===== src/rtl/rssb_seq.sv =====
// rssb_seq: fetch/read/exec/write-back sequencer for the 1-bit RSSB core with a retired-instruction trace FIFO
module rssb_seq #(
  parameter int BW = 1,
  parameter int IW = 4,
  parameter int DW = 4,
  parameter int LEN = 4,
  parameter int PTR = 2,
  parameter logic [DW-1:0] HALT_OP = {DW{1'b1}}
) (
  input  logic          clk,
  input  logic          rst,
  input  logic          start,
  output logic          busy,
  output logic          halted,
  output logic [IW-1:0] imem_addr,
  input  logic [DW-1:0] imem_rdata,
  output logic [DW-1:0] dmem_raddr,
  input  logic [BW-1:0] dmem_rdata,
  output logic          dmem_we,
  output logic [DW-1:0] dmem_waddr,
  output logic [BW-1:0] dmem_wdata,
  output logic          alu_ena,
  output logic [BW-1:0] alu_a,
  output logic [BW-1:0] alu_b,
  input  logic          alu_valid,
  input  logic [BW-1:0] alu_result,
  input  logic          alu_borrow,
  output logic          trace_valid,
  input  logic          trace_ready,
  output logic [IW-1:0] trace_pc,
  output logic [BW-1:0] trace_data,
  output logic          trace_skip,
  output logic [BW-1:0] acc
);
  typedef enum logic [2:0] {IDLE, FETCH, READ, EXEC, WB, HALT} state_t;
  state_t state, nxt;
  logic [IW-1:0] pc;
  logic [DW-1:0] ir;
  logic [BW-1:0] opnd, res;
  logic brw, push, pop;
  logic [PTR-1:0] ptr_old, ptr_young;
  logic [PTR:0] count;
  logic [BW+IW:0] fifo [LEN];
  always_ff @(posedge clk or negedge rst)
    if (!rst) state <= IDLE;
    else state <= nxt;
  always_comb begin
    nxt = state;
    case (state)
      IDLE:  nxt = start ? FETCH : IDLE;
      FETCH: nxt = (imem_rdata == HALT_OP) ? HALT : READ;
      READ:  nxt = EXEC;
      EXEC:  nxt = alu_valid ? WB : EXEC;
      WB:    nxt = push ? FETCH : WB;
      HALT:  nxt = start ? FETCH : HALT;
      default: nxt = IDLE;
    endcase
  end
  // a full FIFO still accepts the push when the head leaves in the same cycle
  always_comb begin
    busy = state inside {FETCH, READ, EXEC, WB};
    halted = state == HALT;
    alu_ena = state == EXEC;
    trace_valid = count != '0;
    pop = trace_valid & trace_ready;
    push = (state == WB) && (!count[PTR] || pop);
    dmem_we = push;
  end
  assign imem_addr = pc;
  assign dmem_raddr = ir;
  assign dmem_waddr = ir;
  assign dmem_wdata = res;
  assign alu_a = opnd;
  assign alu_b = acc;
  assign {trace_data, trace_pc, trace_skip} = fifo[ptr_old];
  always_ff @(posedge clk or negedge rst)
    if (!rst) begin
      pc <= '0;
      acc <= '0;
      ir <= '0;
      opnd <= '0;
      res <= '0;
      brw <= 1'b0;
      ptr_old <= '0;
      ptr_young <= '0;
      count <= '0;
    end else begin
      if (state == FETCH && imem_rdata != HALT_OP) ir <= imem_rdata;
      if (state == READ) opnd <= dmem_rdata;
      if (alu_ena && alu_valid) begin
        res <= alu_result;
        brw <= alu_borrow;
      end
      if (push) begin
        acc <= res;
        pc <= pc + (brw ? IW'(2) : IW'(1));
        ptr_young <= ptr_young + PTR'(1);
      end
      if (state == HALT && start) begin
        pc <= '0;
        acc <= '0;
      end
      if (pop) ptr_old <= ptr_old + PTR'(1);
      count <= count + (PTR+1)'(push) - (PTR+1)'(pop);
    end
  always_ff @(posedge clk)
    if (push) fifo[ptr_young] <= {res, pc, brw};
endmodule

===== config.mk =====
export PLATFORM = asap7
export DESIGN_NAME = rssb_seq
export DESIGN_NICKNAME = d
export VERILOG_FILES = /design/src/rtl/rssb_seq.sv
export SDC_FILE = /design/constraint.sdc
export NUM_CORES = 1
export LEC_CHECK = 0
export BUFFER_PORTS_ARGS = -buffer_cell BUFx2_ASAP7_75t_R
export CAP_MARGIN = 20
export CORE_ASPECT_RATIO = 0.8
export CORE_MARGIN = 2
export CORE_UTILIZATION = 62
export CORNER = BC
export DETAILED_ROUTE_END_ITERATION = 12
export GPL_TIMING_DRIVEN = 1
export PLACE_DENSITY_LB_ADDON = 0.05
export SLEW_MARGIN = 20
export SYNTH_ARGS = -nofsm -noshare
export SYNTH_HDL_FRONTEND = slang
export SYNTH_SLANG_ARGS = --single-unit

===== constraint.sdc =====
# times in ps, capacitances in fF
create_clock -name clk -period 500 [get_ports clk]
set_input_delay 100 -clock clk [delete_from_list [all_inputs] [get_ports clk]]
set_output_delay 100 -clock clk [all_outputs]
set_load 2 [all_outputs]

==> summary.txt, run 1 <==
Run status
  • Status: finished, final reports clean

Synthesis
  • Syn Std Cell Area: around 36 sq um
  • Netlist cell types: 37
  • Post-synthesis register bit count: 46
  • Syn. warnings: 1
  • Sequential area share after synthesis: 0.4306
  • Mean Syn Cell Area: 0.1329 sq um
  • Mapped Cells: 268
  • Synth async-reset ratio: 0.4783
  • Ys flop type: DFFHQNx1

CTS
  • Clock-pin slew on the worst setup and hold paths: 30 ps
  • CTS sink count: 46
  • Clock Tree Root: BUFx2
  • H-tree levels: 2
  • CTS Hold Buffers Added: 0
  • Clk Latency, worst-skew pair: 41 ps
  • CTS tree: built
  • Max Buffers Root-to-Sink: 2
  • CTS Buf Count: 5
  • PostCTS Resize Cnt: 0
  • Setup Fix Bufs, Post-CTS: 0

Worst setup path
  • Startpoint Class: register
  • CP max stage delay: 107 ps
  • Slowest cell on the critical path: DFFASRHQNx1
  • Required time worst endpoint: 400 ps
  • Worst endpoint data arrival time: 234 ps
  • Critical path cell sequence: NOR2x1, AO21x1, AO21x1, BUFx2
  • Worst-path maximum fanout: 25
  • Critical path class: register to output port
  • CP Capture Type: output port
  • CP dominant cell by count: AO21x1

Die
  • I/O pins: 39
  • Starting Density: 0.6567
  • Chip Width: 12.47 microns
  • DIE HEIGHT: 10.78 microns
  • Die footprint: 134.5 sq um
  • # rows: 24
  • Core area: 54.24 sq um

STA
  • Skew final: 4.140 ps
  • Worst Slack Setup Final: 165.8 ps
  • Final hold violations: 0
  • RSZ-0062 raised after global routing: no
  • Final Max Slew Viols: 0
  • Setup TNS: 0 ps
  • Max Fclk: 2992 MHz
  • Minimum clock period: 334.2 ps
  • Slew Limit Headroom: 0.5056
  • Slew @ Worst Pin: 158.2 ps
  • Final setup violation count: 0
  • Final period utilization: 0.6684

Place
  • Post-Place Worst Slack: ~190 ps
  • Placed cell count: approximately 350
  • Gpl congestion: 0.5550
  • IO buf count: 38
  • Hpwl dp: 509.8 microns
  • Placement Cell Area: 38.64 sq um

Power and ir drop
  • Leak: approximately 21 nW
  • Cell Pwr Density: 18860 nW/um^2
  • Maximum vdd ir drop: 4.075 mV

Final layout
  • Fin nets: about 330
  • Antenna Cells: 0
  • Final Util: 0.7253
  • Share of cells above drive strength 1: 0.3312
  • Fillcell total: 309
  • Synth-to-Final Area Change: 10.44%
  • Design Area, Final: 39.34 sq um
  • Finished Layout Cells: 362

Routing
  • DR WL/cell: 1.818 microns
  • Antenna Violating Nets Remaining: 0
  • Detailed-route via count: 2456
  • Post-Route WL: approximately 660 microns
  • Iter 0 DRT Violations: between 100 and 150
  • Avg Vias per Cell: 6.785
  • DRC viols: 0
  • Pre-antenna DRT Iters: 4

GRT
  • GRT Overall Usage: 0.06264
  • Largest net degree at the start of global routing: 26
  • Vias in the first global route: 2232
  • First-pass GRT wire length: 1086 microns
  • Grt ovf: 0

Job
  • Total of max-cap violations: 0

Worst hold path
  • Worst Hold Class: register to register
## cell usage after synthesis, types with 2 or more instances
cell	n	area, sq um
OR4x2	2	0.2333
AND3x1	8	0.6998
DFFASRHQNx1	22	8.340
OA21x2	20	2.041
OR3x1	4	0.3499
AND2x2	11	0.9623
DFFHQNx1	24	6.998
NOR2x1	10	0.8748
INVx1	42	1.837
OR4x1	5	0.5103
AND4x1	7	0.7144
NAND2x1	17	1.487
BUFx3	4	0.3499
OAI21x1	2	0.2333
AO21x1	17	1.487
AOI21x1	21	2.449
BUFx6f	3	0.4374
AOI22x1	4	0.5832
OR2x2	3	0.2624
XNOR2x2	5	0.8019
OA211x2	9	1.050
BUFx2	11	0.8019
AND5x1	3	0.3499
## cells by family after synthesis
| logic type | share of synthesized area |
|---|---|
| AND/OR/NAND/NOR | 0.2018 |
| flip-flops | 0.4306 |
| buffers and inverters | 0.1122 |
| other | 0.001228 |
| AO/OA/AOI/OAI | 0.2272 |
| XOR/XNOR | 0.02702 |
## layer usage
layer  up-vias  global-route usage  routed length, microns
M1         951                   -                       -
M2        1318              0.1470                     258
M3         155              0.1169                     310
M4          32             0.02342                      65
M5           0             0.01787                      24
M6           0                   0                       0
M7           -                   0                       0
## critical path: cells and delay by family, from the launching register on
kind,cells,cell delay [ps]
buffers and inverters,1,15
DFF,1,107
AOI/OAI and AO/OA,2,38
and+or+nand+nor,1,24
## power by group
part	switching, mW	internal [mW]	leakage, nW	total [mW]
registers	0.0974	0.233	5.85	0.331
logic	0.153	0.186	15.0	0.339
clock network	0.0447	0.0276	0.484	0.0722
## layout make-up
| class | count | area [sq um] | area share |
|---|---|---|---|
| Clock buffer | 7 | 0.6269 | 0.01594 |
| Clock inverter | 1 | 0.07290 | 0.001853 |
| Inverter | 43 | 1.925 | 0.04893 |
| Multi-Input combinational cell | 157 | 16.24 | 0.4129 |
| Sequential cell | 46 | 15.34 | 0.3899 |
| Tap cell | 48 | 1.400 | 0.03558 |
| Tie cell | 22 | 0.9623 | 0.02446 |
| Timing Repair Buffer | 38 | 2.770 | 0.07042 |
## stage by stage
stage               hold WS, ps  power (mW)
floorplan                 35.18      0.6156
global placement          35.80      0.6725
detailed placement        36.23      0.6766
CTS                       37.28      0.7444
global route              38.51      0.7715
finish                    37.03      0.7420
## flip-flops by register name, summed over array words and instances, names as in the netlist, 2 cells and up
name,cells
state,3
count,3
ptr_old,2
imem_addr,4
fifo,24
ptr_young,2
dmem_raddr,4
## layout by cell type (no fill, tap or decap), types with 2 or more instances in the layout
cell         netlist  final
AND2x2            11     11
AND3x1             8      8
AND4x1             7      7
AND5x1             3      3
AO21x1            17     17
AOI21x1           21     21
AOI22x1            4      4
BUFx2             11     43
DFFASRHQNx1       22     22
DFFHQNx1          24     24
INVx1             42     42
NAND2x1           17     17
NOR2x1            10     10
OA211x2            9      9
OA21x2            20     20
OAI21x1            2      2
OR2x2              3      3
OR3x1              4      4
OR4x1              5      5
OR4x2              2      2
TIEHIx1            1     22
XNOR2x2            5      5
## path summary, 6_finish.rpt
check                                            endpoint  slack [ps]              startpoint  cells past startpoint
worst max-delay path                           trace_data         166  ptr_old[1]$_DFFE_PN0P_                      4
worst min-delay path                 fifo[0][2]$_DFFE_PP_          37    fifo[0][2]$_DFFE_PP_                      1
worst max register to register       fifo[3][4]$_DFFE_PP_         295      state[1]$_DFF_PN0_                      4
worst min register to register       fifo[0][2]$_DFFE_PP_          37    fifo[0][2]$_DFFE_PP_                      1
max in group asynchronous          ptr_old[0]$_DFFE_PN0P_         417                     rst                      1
min in group asynchronous       dmem_raddr[3]$_DFFE_PN0P_          61                     rst                      1
No activity file was read; power rests on OpenSTA's default activity.
==> inputs of run 2 (changes only) <==
- ABC_AREA: unset -> 1
- CORE_UTILIZATION: 62 -> 58
- clock period: 500 -> 310 ps (I/O delays scaled with it)
==> summary.txt, run 2 <==
Run status
  • Status: finished, final reports clean

Place
  • IO buf count: 38
  • Gpl congestion: 0.5719
  • Hpwl dp: 550.8 microns
  • Placed cell count: approximately 380

Final layout
  • Fin nets: 343
  • Most frequent cells in the layout: BUFx2 (44), NOR2x1 (31), AO21x1 (27)
  • Synth-to-Final Area Change: 10.92%
  • Finished Layout Cells: about 380
  • Antenna Cells: 0
  • Max reg flops: 24
  • Reg with most FFs: fifo
  • Share of cells above drive strength 1: 0.3133
  • Commonest non-fill, non-tap cell in the layout: BUFx2

Worst setup path
  • Setup slack, reg-to-reg: 93 ps
  • Critical path cell sequence: INVx1, AO21x1, AO21x1, NAND2x1, BUFx2
  • CP dominant cell by count: AO21x1
  • CP Capture Type: output port
  • Worst Path Buf+Inv: 2
  • Worst-path maximum fanout: 13
  • Critical path class: register to output port
  • Required time worst endpoint: 248 ps
  • Startpoint Class: register
  • CP max stage delay: 72 ps
  • Worst endpoint data arrival time: 227 ps
  • Slowest cell on the critical path: DFFASRHQNx1
  • Worst R2R End: fifo[0][1]$_DFFE_PP_
  • CP top delay family: flip-flops
  • Reg2Reg Launch Point: state[0]$_DFF_PN0_
  • R2R cell count: 6

Die
  • DIE HEIGHT: 11.28 microns
  • Die footprint: 147.8 sq um
  • # rows: 26
  • Starting Density: 0.6073
  • Chip Width: 13.10 microns
  • Core area: approximately 63 sq um
  • I/O pins: 39

CTS
  • H-tree levels: 2
  • CTS Buf Count: 5
  • Setup Fix Bufs, Post-CTS: 0
  • PostCTS Resize Cnt: 0
  • CTS sink count: 46
  • Clock-pin slew on the worst setup and hold paths: 30 ps
  • Clk Latency, worst-skew pair: 41 ps
  • Max Buffers Root-to-Sink: 2
  • Clock Tree Root: BUFx2
  • CTS Hold Buffers Added: 0
  • CTS tree: built

Routing
  • Post-Route WL: 712 microns
  • Avg Vias per Cell: 6.536
  • DRC viols: 0
  • Iter 0 DRT Violations: 55
  • Pre-antenna DRT Iters: 2
  • Antenna Violating Nets Remaining: 0
  • Detailed-route via count: 2510
  • DR WL/cell: 1.854 microns

STA
  • Final hold slack: 23.66 ps
  • Final hold violations: 0
  • Final Max Slew Viols: 0
  • Minimum clock period: 289.1 ps
  • Final setup violation count: 0
  • Final period utilization: 0.9324
  • Skew final: 3.171 ps
  • Slew Limit Headroom: 0.7388
  • RSZ-0062 raised after global routing: no
  • Setup TNS: 0 ps
  • Slew @ Worst Pin: around 84 ps
  • Max Fclk: 3460 MHz

Synthesis
  • Synth async-reset ratio: 0.4783
  • Count leader, synth: NOR2x1
  • Post-synthesis register bit count: 46
  • Main combinational cell family by area after synthesis: simple AND/OR/NAND/NOR gates
  • Syn Std Cell Area: between 30 and 40 sq um
  • Syn. warnings: 1
  • XOR/XNOR share of the synthesized area: 0.03337
  • Area share of fa/ha/maj cells after synthesis: 0
  • Mean Syn Cell Area: around 0.13 sq um
  • Synth top area share: 0.2169
  • Netlist cell types: 30
  • Area leader, netlist: DFFASRHQNx1
  • Cells taking the most area after synthesis: DFFASRHQNx1 (22%), DFFHQNx1 (18%), NOR2x1 (7.1%)
  • Ys flop type: DFFHQNx1
  • Sequential area share after synthesis: 0.3989
  • Top post-synthesis cells by count: NOR2x1 (31), AO21x1 (27), INVx1 (26)
  • Mapped Cells: about 290
  • Simple-Gate Fraction of Synth Area: 0.2878
  • Compound-Gate Fraction of Synth Area: 0.1926

GRT
  • Vias in the first global route: about 2300
  • GRT Overall Usage: 0.06119
  • Largest net degree at the start of global routing: 33
  • Grt ovf: 0
  • First-pass GRT wire length: 1147 microns

Power and ir drop
  • Pwr Total: 1.334 mW
  • Cell Pwr Density: 31290 nW/um^2
  • Leak: between 20 and 25 nW
  • Maximum vdd ir drop: roughly 6.7 mV

Worst hold path
  • Worst Hold Class: input port to async pin

Job
  • Total of max-cap violations: 0
[run 2: cell count changes in the layout (fill, tap and decap cells not counted), moves of 7 or more]
cell | before | now
AND2x2 | 11 | 3
AO21x1 | 17 | 27
AOI21x1 | 21 | 11
NOR2x1 | 10 | 31
NOR2x2 | 1 | 12
OAI21x1 | 2 | 10
NAND3x1 | 0 | 7
INVx1 | 42 | 26
AND3x1 | 8 | 25
OA211x2 | 9 | 0
[run 2: cell type report]
class / instances / area (sq um)
Multi-Input combinational cell: 187 / 19.76
Tap cell: 52 / 1.516
Fill cell: 369 / 20.66
Timing Repair Buffer: 40 / 2.945
Sequential cell: 46 / 15.34
Clock buffer: 8 / 0.7873
Inverter: 29 / 1.341
Tie cell: 22 / 0.9623
[run 2: how the worst max path moves through the flow]
stage	to	cells after the start	from
floorplan	busy	4	state[1]$_DFF_PN0_
global placement	trace_data	5	ptr_old[1]$_DFFE_PN0P_
detailed placement	trace_data	5	ptr_old[1]$_DFFE_PN0P_
CTS	trace_data	5	ptr_old[1]$_DFFE_PN0P_
global route	trace_data	5	ptr_old[1]$_DFFE_PN0P_
finish	trace_data	5	ptr_old[1]$_DFFE_PN0P_
[run 2: where the power goes]
part / total, mW / leakage [nW] / internal, mW / switching [mW]
registers: 0.513 / 5.76 / 0.379 / 0.133
logic: 0.694 / 17.0 / 0.333 / 0.361
clock network: 0.128 / 0.576 / 0.0557 / 0.0720
[run 2: logic make-up after synthesis]
group / count (synthesis)
buffers and inverters: 51
flip-flops: 46
AND/OR/NAND/NOR: 106
AO/OA/AOI/OAI: 73
XOR/XNOR: 8
other: 1
[run 2: worst register-to-register path, stage by stage (launching register included)]
cell and delay (ps):
DFFASRHQNx1 64, NAND2x2 26, NOR2x2 13, NAND2x1 43, BUFx3 36, OA21x2 28, NOR2x2 8
[run 2: metal layers]
metal	wire, microns	vias up	track usage
M4	56	33	0.02004
M1	-	987	-
M2	285	1372	0.1439
M5	30	0	0.01857
M3	339	118	0.1153
M7	0	-	0
M6	0	0	0
[run 2: stage by stage]
| stage | area (sq um) | utilization | setup WS [ps] |
|---|---|---|---|
| 6_report | 42.65 | 0.6737 | 20.95 |
| 5_1_grt | 42.65 | 0.6737 | 11.22 |
| 4_1_cts | 42.65 | 0.6737 | 22.67 |
| 3_5_place_dp | 41.86 | 0.6612 | 72.17 |
| 3_3_place_gp | 41.86 | 0.6612 | 76.26 |
| 2_1_floorplan | 39.37 | - | 110.3 |
